<file path="src/rtl/apu_pkg.sv">
// apu_pkg: sweep register layout and register address map shared by the pulse channel
package apu_pkg;
  typedef struct packed {
    logic       enable;
    logic [2:0] div_period;
    logic       negate;
    logic [2:0] shift;
  } sweep_cfg_t;
  localparam logic [1:0] ADDR_SWEEP     = 2'd1;
  localparam logic [1:0] ADDR_PERIOD_LO = 2'd2;
  localparam logic [1:0] ADDR_PERIOD_HI = 2'd3;
endpackage

</file>
<file path="src/rtl/apu_sweep_unit.sv">
// apu_sweep_unit: sweep target, mute and half-frame divider for one pulse channel
module apu_sweep_unit
  import apu_pkg::*;
#(
  parameter int PULSE_CH = 1
) (
  input  logic        clk,
  input  logic        reset,
  input  logic        cpu_en,
  input  logic        half_frame,
  input  logic        cfg_we,
  input  sweep_cfg_t  cfg,
  input  logic [10:0] period,
  output logic        update,
  output logic [10:0] target,
  output logic        mute
);
  logic [2:0]  divider;
  logic        reload;
  logic [10:0] change;
  logic [11:0] sum;
  always_comb begin
    change = period >> cfg.shift;
    sum    = cfg.negate ? {1'b0, period} - {1'b0, change} - ((PULSE_CH == 1) ? 12'd1 : 12'd0)
                        : {1'b0, period} + {1'b0, change};
    target = sum[10:0];
    mute   = (period < 11'd8) | (!cfg.negate & sum[11]);
    update = cpu_en & half_frame & (divider == 3'd0) & cfg.enable & (cfg.shift != 3'd0) & !mute;
  end
  // a sweep write landing on a half-frame keeps reload pending for the next one
  always_ff @(posedge clk) begin
    if (reset) begin
      divider <= 3'd0;
      reload  <= 1'b0;
    end else if (cpu_en) begin
      if (half_frame)
        divider <= (divider == 3'd0 || reload) ? cfg.div_period : divider - 3'd1;
      reload <= cfg_we | (reload & !half_frame);
    end
  end
endmodule

</file>
<file path="src/rtl/pulse_sweep_timer.sv">
// pulse_sweep_timer: pulse channel period timer with optional sweep unit
// Sweep is built only when APU_PULSE_SWEEP_EN is defined.
module pulse_sweep_timer
  import apu_pkg::*;
#(
  parameter int PULSE_CH = 1
) (
  input  logic        clk,
  input  logic        reset,
  input  logic        cpu_en,
  input  logic        apu_cycle,
  input  logic        half_frame,
  input  logic        reg_we,
  input  logic [1:0]  reg_addr,
  input  logic [7:0]  reg_wdata,
  output logic        next_step,
  output logic        seq_reset,
  output logic        mute,
  output logic [10:0] period
);
  logic [10:0] timer;
  logic [10:0] target;
  logic [10:0] base;
  logic        upd;
  logic        wr_lo;
  logic        wr_hi;
  assign wr_lo     = cpu_en & reg_we & (reg_addr == ADDR_PERIOD_LO);
  assign wr_hi     = cpu_en & reg_we & (reg_addr == ADDR_PERIOD_HI);
  assign seq_reset = wr_hi;
  assign next_step = cpu_en & apu_cycle & (timer == 11'd0);
`ifdef APU_PULSE_SWEEP_EN
  sweep_cfg_t cfg;
  logic       wr_sw;
  assign wr_sw = cpu_en & reg_we & (reg_addr == ADDR_SWEEP);
  always_ff @(posedge clk) begin
    if (reset) cfg <= '0;
    else if (wr_sw) cfg <= sweep_cfg_t'(reg_wdata);
  end
  apu_sweep_unit #(.PULSE_CH(PULSE_CH)) u_sweep (
    .clk       (clk),
    .reset     (reset),
    .cpu_en    (cpu_en),
    .half_frame(half_frame),
    .cfg_we    (wr_sw),
    .cfg       (cfg),
    .period    (period),
    .update    (upd),
    .target    (target),
    .mute      (mute)
  );
`else
  assign upd    = 1'b0;
  assign target = period;
  assign mute   = period < 11'd8;
`endif
  // register writes override the sweep result only for the bytes they touch
  assign base = upd ? target : period;
  always_ff @(posedge clk) begin
    if (reset) begin
      period <= 11'd0;
      timer  <= 11'd0;
    end else if (cpu_en) begin
      period <= {wr_hi ? reg_wdata[2:0] : base[10:8], wr_lo ? reg_wdata : base[7:0]};
      if (apu_cycle) timer <= (timer == 11'd0) ? period : timer - 11'd1;
    end
  end
endmodule

</file>
<file path="config.mk">
export PLATFORM = ihp-sg13g2
export DESIGN_NAME = pulse_sweep_timer
export DESIGN_NICKNAME = d
export VERILOG_FILES = /design/src/rtl/apu_pkg.sv /design/src/rtl/apu_sweep_unit.sv /design/src/rtl/pulse_sweep_timer.sv
export SDC_FILE = /design/constraint.sdc
export NUM_CORES = 1
export LEC_CHECK = 0
export BUFFER_PORTS_ARGS = -buffer_cell sg13g2_buf_2
export CORE_AREA = 20 20 94 97
export CTS_CLUSTER_DIAMETER = 60
export CTS_CLUSTER_SIZE = 6
export DETAILED_ROUTE_END_ITERATION = 6
export DIE_AREA = 0 0 114 117
export PLACE_DENSITY = 0.64
export REMOVE_ABC_BUFFERS = 1
export SLEW_MARGIN = 20
export SYNTH_ARGS = -nofsm -noshare
export SYNTH_HDL_FRONTEND = slang
export SYNTH_SLANG_ARGS = --single-unit
</file>
<file path="constraint.sdc">
create_clock -name clk -period 1.3 [get_ports clk]
set_input_delay 0.13 -clock clk [delete_from_list [all_inputs] [get_ports clk]]
set_output_delay 0.13 -clock clk [all_outputs]
set_load 0.1 [all_outputs]
</file>
Word level (Yosys, flattened, before mapping)
Cells that the tools add are included.
Widths: inputs -> output; s select.
{ "totals": {"out_inout_bits": 14, "ram_bits": 0, "rom_bits": 0, "mem_count": 0, "regBits": 22, "wordCells": 19, "latch_bits": 0, "in_bits": 16} }
{ "classes": {"bitwise_logic": 5, "mul": 0, "reduce_logical": 4, "div": 0, "n_mux": 3, "addsub": 1, "magnitude_cmp": 1, "shift": 0, "n_eq_ne": 2} }
{ "ops": {"columns": ["operator", "count"], "rows": [
  ["$logic_not 11->1", 1],
  ["$lt 11x4->1 const B", 1],
  ["$mux 11", 1],
  ["$sub 11x1->11 const B", 1],
  ["$mux 8", 1],
  ["$reduce_and 2->1", 3],
  ["$and 1x1->1", 5],
  ["$eq 2x2->1 const B", 2],
  ["$mux 3", 1]
]} }

Longest topological paths before layout
Gate-level depths: netlist of the first run.
{ "depth": {"word_depth": 3, "ltp_mapped": 5, "mapped_depth_nobuf": 4} }

Worst setup path before layout of the first run
No wires, ideal clock.
{ "synth_timing": {"path_type": "register to register", "from": "register timer[7]", "to": "register timer[5]", "n_path_buf": 0, "path_slack_ns": -0.328, "path_stages_with_launch": 5, "t_arrival_ns": 1.503, "synth_period_minus_slack_ns": 1.628, "setup_time_ns": 0.126, "path_cell_list": "dfrbpq_1 > or4_1 > nor4_2 > nor2b_1 > nor3_1"} }
{ "synth_via": {"elab_chain_len": 2} }
{ "synth_lines": {"columns": ["element", "line", "source"], "rows": [
  ["from (decl)", "pulse_sweep_timer.sv:21", "logic [10:0] timer;"],
  ["from (signal assigned)", "pulse_sweep_timer.sv:64", "if (apu_cycle) timer <= (timer == 11'd0) ? period : timer - 11'd1;"],
  ["$logic_not 11->1", "pulse_sweep_timer.sv:64", null],
  ["$mux 11", "pulse_sweep_timer.sv:64", null]
]} }
No other way between the ends.
A chain may end at the register's enable or synchronous reset.

Worst setup path in the final report of the first run
{ "layout_timing": {"from": "register timer[3]", "to": "output port next_step"} }
{ "layout_via": {"elab_chain_len": 2} }
{ "layout_lines": {"columns": ["element", "line", "source"], "rows": [
  ["$logic_not 11->1", "pulse_sweep_timer.sv:30", "assign next_step = cpu_en & apu_cycle & (timer == 11'd0);"],
  ["$and 1x1->1", "pulse_sweep_timer.sv:30", null],
  ["to (decl)", "pulse_sweep_timer.sv:16", "output logic next_step,"]
]} }
No other way between the ends.

==> run summary, run 1 <==
Worst hold endpoint: period[3]
Num CTS Buffers: 5
Worst Path Required: 1.17 ns
Hold WS: 0.1106 ns
Initial Utilization: 0.3877
Post-synth top area share: 0.5271
Die W: 114 um
RSZ-0062 raised after global routing: no
Largest net degree at the start of global routing: 9
Initial drt markers: 37
Worst R2R Start: timer[1]
Max Clock Skew: 0.001198 ns
Yosys warning count: 1
Fin crit share: 0.9011
Diode count: 0
Metal3 wire len: 1769 um
PwrDens: 574.6 mW/mm^2
TritonCTS clock tree: built
Metal4 WL: 191 um
Slew at the pin closest to its max-slew limit: 0.2851 ns
Top cells by area, synth: dfrbpq_1, a21oi_1, nand2_1
Peak VDD IR: 4267 uV
Final hold violations: 0
Largest area contributor in the netlist: dfrbpq_1
Synth Flop Type: dfrbpq_1
Post-detail-place hpwl: 3327 um
WL Metal2: 2189 um
Drt pass-1 iters: 4
CTS clk-pin slew, worst paths: 0.04 ns
Slew Limit Fails: 0
Row count: 19
R2R setup slack: 0.19 ns
Initial antenna violation count: 0
Critical Path Max Stage Delay: 0.24 ns
Overall Global Routing Usage: 0.04470
Cells after DPL: 173
Number of port buffers: 28
Synth Area per Inst: 16.62 um^2
CTS root buffer: buf_4
Grt ovf: 0
WS Path Type: register to primary output
Sequential area share after synthesis: 0.5271
WP data arrival: 1.04 ns
Hold Crit Class: input port to register
Critical Path Sink Type: primary output
Worst-path fanout max: 5
Setup_tns: 0 ns
Area delta synth->final: 25.20%
Die Ht: 117 um
Post-synthesis cell area: 0.002045 mm^2
HP Start: reg_wdata[3]
Most common cell in the synthesized netlist: dfrbpq_1
Status: finished clean
Leak pwr: 0.1771 uW
Vias: 1041
Startpoint types: register
Commonest cells in the netlist: dfrbpq_1, nand2_1, a21oi_1
Number of global-route vias before repair: 1027
Reg2Reg Capture Point: timer[9]
Fin cells: 181
Final wirelength: 4150 um
First-pass GRT wire length: 6429 um
Pins over their fanout limit: 0
CP bufs+invs: 2
Worst skew pair latency: 0.19 ns
Ports: 30
Post-route ant nets: 0
Kind of cell adding the most delay to the critical path: simple AND/OR/NAND/NOR gates
H-tree levels: 2
Synthesized instance count: 123
R2R cell count: 4
FF+latch count, synth: 22
# Taps: 0
Worst hold path depth: 3
# DRC: 0
CTS max path bufs: 2
Distinct cells, synth: 26
Vias/cell: 5.751
# setup viols final: 0
GPL Wtd Cong: 0.5676
Slew headroom: 0.8863
CTS Sinks: 22
Die Area: 0.01334 mm^2
Core area: 0.005274 mm^2
Peak Freq: 853.7 MHz
Worst path cell trace: nand3b_1, nor4_2, buf_2, buf_8
Worst-path cell with the longest stage delay: nand3b_1
Max Cap Viol: 0
Wire length per cell: 22.93 um
Share of layout cells above drive strength 1: 0.1989
Minimum clock period after layout: 1.171 ns
Uppermost layer routed: Metal4
Nets: 197
-- routing by layer --
metal   GRT usage  vias to the layer above
Metal4          0                        0
Metal5          0                        -
Metal3    0.07297                       29
Metal2     0.1093                      463
Metal1          -                      549
-- power by group --
| group | internal [uW] | switching (uW) |
|---|---|---|
| Combinational | 75.7 | 135 |
| Clock | 146 | 149 |
| Sequential | 951 | 15.1 |
-- worst max path at each step --
stage	slack, ns	end	depth (start not counted)	startpoint
global placement	0.21	next_step	3	timer[10]
detailed placement	0.18	timer[9]	5	cpu_en
finish	0.13	next_step	4	timer[3]
floorplan	-0.33	timer[2]	3	timer[7]
CTS	0.01	next_step	3	timer[10]
global route	0.06	next_step	4	timer[3]
-- cells by family after synthesis --
| family | after synthesis | share of synthesized area |
|---|---|---|
| AND/OR/NAND/NOR | 53 | 0.2476 |
| AO/OA/AOI/OAI | 30 | 0.1429 |
| flip-flops | 22 | 0.5271 |
| other | 1 | 0.003549 |
| multiplexers | 2 | 0.01775 |
| buffers and inverters | 12 | 0.03993 |
| XOR/XNOR | 3 | 0.02130 |
-- worst register-to-register path, stage by stage, from the launching register on --
cell	delay, ns
dfrbpq_1	0.20
or3_1	0.25
nor4_1	0.26
mux2_1	0.22
nor2_1	0.06
-- sequential cells by signal, indices dropped and copies added (netlist names) --
| name | count |
|---|---|
| period | 11 |
| timer | 11 |
-- per-stage QoR --
| stage | instance area [um^2] | worst slack, ns | power (uW) | utilization |
|---|---|---|---|---|
| 5_1_grt | 2560 | 0.06259 | 1521 | 0.4854 |
| 6_report | 2560 | 0.1286 | 1471 | 0.4854 |
| 2_1_floorplan | 2148 | -0.3263 | 1116 | - |
| 3_3_place_gp | 2453 | 0.2104 | 1174 | 0.4651 |
| 4_1_cts | 2542 | 0.01474 | 1475 | 0.4819 |
| 3_5_place_dp | 2453 | 0.1763 | 1178 | 0.4651 |
-- repair_timing --
| item | in CTS | in global routing |
|---|---|---|
| setup buffers | 0 | 1 |
| hold buffers | 0 | 0 |
| endpoints found under the setup margin | 1 | 1 |
| pin swaps | 0 | 1 |
| resized for setup | 1 | 1 |
-- layout by cell type, fill, tap and decap left out, types with 2 or more instances in the layout --
| cell type | instances |
|---|---|
| nand4_1 | 2 |
| a21oi_1 | 14 |
| nand2_1 | 17 |
| or2_1 | 4 |
| nand2b_1 | 2 |
| a221oi_1 | 3 |
| nor2_1 | 4 |
| or3_1 | 2 |
| nor3_1 | 5 |
| o21ai_1 | 12 |
| dfrbpq_1 | 22 |
| inv_1 | 8 |
| nor4_2 | 2 |
| xor2_1 | 2 |
| buf_4 | 5 |
| or4_1 | 2 |
| tiehi | 22 |
| nor4_1 | 7 |
| mux2_1 | 2 |
| buf_2 | 28 |
| buf_1 | 7 |
| nor2b_1 | 3 |
-- final cells by class --
cell class,count,area [um^2]
inverters,6,32.66
flip-flops and latches,22,1078
clock buffers,5,72.58
clock inverters,2,10.89
repair buffers,36,328.4
multi-input cells,88,878.2
fillers,329,2714
tie cells,22,159.7
Power figures use the tool's default switching activity.
==> run 2: changes to the inputs <==
- MAX_ROUTING_LAYER: not set -> Metal4
- PLACE_DENSITY: 0.64 -> 0.67
- clock period: 1.3 -> 0.9 ns (I/O delays scaled with it)
==> run summary, run 2 (synthesis gave the netlist of run 1 again) <==
# hold bufs at CTS: 0
First-pass GRT wire length: 7344 um
Worst-path fanout max: 4
Slew headroom: 0.8778
GPL Wtd Cong: 0.7002
# DRC: 0
TritonCTS clock tree: built
Total power: 2279 uW
CTS max path bufs: 2
Grt ovf: 0
Hold WS: 0.05946 ns
Max Clock Skew: 0.004633 ns
Minimum clock period after layout: 1.112 ns
Die W: 114 um
Initial drt markers: 64
Num CTS Buffers: 5
Vias/cell: 5.419
Slew Limit Fails: 0
Post-detail-place hpwl: 3540 um
CTS clk-pin slew, worst paths: 0.04 ns
WP data arrival: 1.19 ns
Vias: 1203
Hold Crit Class: input port to register
Most common cell after layout, fill and taps aside: buf_1
Nets: 238
Post-route cell area: 0.002977 mm^2
Leak pwr: 0.1578 uW
Max Cap Viol: 0
Worst-path cell with the longest stage delay: or3_1
Die Ht: 117 um
Failing checks: setup timing
Peak Freq: 898.9 MHz
Initial antenna violation count: 0
Initial Utilization: 0.3877
H-tree levels: 2
Slew at the pin closest to its max-slew limit: 0.3064 ns
# setup viols final: 12
Diode count: 0
Critical Path Sink Type: register
Most used cell, CP: buf_2
Row count: 19
Most frequent cells in the layout: buf_1, buf_2, tiehi
Worst skew pair latency: 0.19 ns
Startpoint types: register
Post-Place Cell Area: 0.002694 mm^2
Largest net degree at the start of global routing: 9
Worst path cell trace: or3_1, buf_2, buf_2, buf_2, nor4_2, mux2_1, nor2_1
Final hold violations: 0
Number of global-route vias before repair: 1248
Area delta synth->final: 45.61%
Final wirelength: 4738 um
Pins over their fanout limit: 0
Number of port buffers: 28
Biggest regs: period (11), timer (11)
Die Area: 0.01334 mm^2
Peak VDD IR: 4714 uV
Drt pass-1 iters: 4
Final WS setup: -0.2124 ns
CTS root buffer: buf_4
Ports: 30
Worst Path Required: 0.97 ns
# Taps: 0
Critical Path Max Stage Delay: 0.21 ns
WS Path Type: register to register
Core area: 0.005274 mm^2
CTS Sinks: 22
Overall Global Routing Usage: 0.06991
Fin crit share: 1.236
Share of layout cells above drive strength 1: 0.2342
Post-route ant nets: 0
Status: finished with violations
Wire length per cell: 21.34 um
RSZ-0062 raised after global routing: yes
PwrDens: 765.5 mW/mm^2
-- run 2: metrics by stage --
stage / TNS [ns] / setup slack [ns] / std cells / utilization
final: -1.971 / -0.2124 / 222 / 0.5645
after global routing: -2.807 / -0.2927 / 222 / 0.5645
after CTS: -1.421 / -0.1873 / 219 / 0.5535
after detailed placement: -1.277 / -0.1688 / 201 / 0.5108
after global placement: -0.9906 / -0.1342 / 201 / 0.5108
after floorplan: -4.583 / -0.7263 / 138 / -
-- run 2: cell type report --
cell class              count  area [um^2]
fillers                   295         2297
flip-flops and latches     22         1087
multi-input cells          88        921.7
repair buffers             77        693.1
tie cells                  22        159.7
clock buffers               5        72.58
inverters                   6        32.66
clock inverters             2        10.89
-- run 2: routing by layer --
| layer | vias to the layer above | wire [um] | GRT usage |
|---|---|---|---|
| Metal3 | 43 | 2059 | 0.08074 |
| Metal1 | 631 | - | - |
| Metal2 | 529 | 2466 | 0.1244 |
| Metal5 | - | 0 | - |
| Metal4 | 0 | 212 | 0.001752 |
-- run 2: critical path: cells and delay by family (launching register included) --
| family | cells | cell delay (ns) |
|---|---|---|
| simple gates | 3 | 0.37 |
| buf+inv | 3 | 0.26 |
| mux | 1 | 0.19 |
| flops | 1 | 0.18 |
-- run 2: repair_timing --
| action | 4_1_cts | 5_1_grt |
|---|---|---|
| setup buffers | 11 | 3 |
| pin swaps | 9 | 3 |
| endpoints found under the setup margin | 12 | 14 |
| resized for setup | 10 | 10 |
-- run 2: path summary, 6_finish.rpt --
kind	startpoint	cells after the start	endpoint	slack, ns
worst max register to register	timer[0]	7	timer[6]	-0.21
worst max-delay path	timer[0]	7	timer[6]	-0.21
worst min-delay path	reset	2	timer[10]	0.06
worst min register to register	period[8]	2	period[8]	0.32
-- run 2: where the power goes --
| group | switching (uW) | internal, uW |
|---|---|---|
| sequential | 13.0 | 1380 |
| combinational | 256 | 209 |
| clock | 214 | 211 |
==> run 3: changes to the inputs <==
- SETUP_SLACK_MARGIN: not set -> 0.15
==> run summary, run 3 (synthesis gave the netlist of run 1 again) <==
Peak Freq: 900.5 MHz
Critical Path Sink Type: register
Vias: 1219
Post-route ant nets: 0
HP Start: reset
Initial drt markers: 76
Cells after DPL: 201
Pins over their fanout limit: 0
Die W: 114 um
Max Cap Viol: 0
Largest net degree at the start of global routing: 9
# Taps: 0
Grt ovf: 0
Area delta synth->final: 56.17%
Biggest regs: period (11), timer (11)
Fin crit share: 1.234
Most frequent cells in the layout: buf_1, buf_2, tiehi
CTS root buffer: buf_4
Crit path from: timer[0]
CTS max path bufs: 2
R2R setup slack: -0.21 ns
Worst skew pair latency: 0.19 ns
Die Area: 0.01334 mm^2
Slew at the pin closest to its max-slew limit: 0.3229 ns
TritonCTS clock tree: built
Initial Utilization: 0.3877
Ports: 30
Final hold violations: 0
Final wirelength: 4913 um
Number of port buffers: 28
CTS clk-pin slew, worst paths: 0.04 ns
# hold bufs at CTS: 0
Number of global-route vias before repair: 1244
RSZ-0062 raised after global routing: yes
Overall Global Routing Usage: 0.07066
Nets: 241
Max Clock Skew: 0.004379 ns
Core area: 0.005274 mm^2
# setup viols final: 12
Worst R2R Start: timer[0]
Peak VDD IR: 4348 uV
PwrDens: 721.6 mW/mm^2
Worst Path Required: 0.97 ns
Share of layout cells above drive strength 1: 0.2711
Vias/cell: 5.418
Worst-path fanout max: 4
# DRC: 0
Die Ht: 117 um
Failing checks: setup timing
Post-detail-place hpwl: 3540 um
Leak pwr: 0.1547 uW
Slew headroom: 0.8712
Drt pass-1 iters: 4
Startpoint types: register
Most common cell after layout, fill and taps aside: buf_1
Final WS setup: -0.2105 ns
H-tree levels: 2
Row count: 19
WP data arrival: 1.18 ns
Status: finished with violations
Hold Crit Class: input port to register
Minimum clock period after layout: 1.111 ns
Wire length per cell: 21.84 um
First-pass GRT wire length: 7423 um
Slew Limit Fails: 0
Num CTS Buffers: 5
Initial antenna violation count: 0
Diode count: 0
WS Path Type: register to register
GPL Wtd Cong: 0.7002
Pre-CTS setup slack: -0.1688 ns
Fin cells: 225
CTS Sinks: 22
[run 3: changes by cell type in the layout (fill, tap and decap cells not counted), sizes merged]
cell,change
buf,+3
[run 3: layer usage]
layer / global-route usage / wire, um
Metal4: 0.001752 / 170
Metal3: 0.08019 / 2107
Metal5: - / 0
Metal2: 0.1275 / 2635
[run 3: final cells by class]
type,count,area (um^2)
Sequential cell,22,1089
Multi-Input combinational cell,88,932.6
Tie cell,22,159.7
Fill cell,267,2081
Inverter,6,34.47
Clock buffer,5,72.58
Clock inverter,2,10.89
Timing Repair Buffer,80,894.5
[run 3: worst paths after layout]
path | to | depth (start not counted)
setup reg to reg | timer[6] | 7
hold reg to reg | period[8] | 2
setup / recovery | timer[6] | 7
hold / removal | timer[10] | 2
[run 3: critical path: stages, from the launching register on]
cell	delay [ns]
dfrbpq_1	0.18
or3_1	0.21
buf_2	0.11
buf_2	0.08
buf_2	0.07
nor4_2	0.11
mux2_1	0.19
nor2_1	0.05
[run 3: through the flow]
| step | utilization | area [um^2] | TNS [ns] | hold slack, ns | power, uW |
|---|---|---|---|---|---|
| 2_1_floorplan | - | 2148 | -4.583 | 0.1427 | 1612 |
| 3_3_place_gp | 0.5108 | 2694 | -0.9906 | 0.2598 | 1761 |
| 3_5_place_dp | 0.5108 | 2694 | -1.277 | 0.2608 | 1768 |
| 4_1_cts | 0.5762 | 3039 | -1.422 | 0.05492 | 2267 |
| 5_1_grt | 0.6054 | 3193 | -2.830 | 0.05753 | 2400 |
| 6_report | 0.6054 | 3193 | -1.964 | 0.06081 | 2304 |
[run 3: what timing repair did]
item	CTS	global route
endpoints found under the setup margin	20	27
pin swaps	9	3
gates resized for setup	29	20
setup buffers	12	5
gates cloned	0	0
[run 3: report_power, final]
part,internal [uW],switching [uW]
sequential,1380,13.7
clock,211,214
combinational,230,260
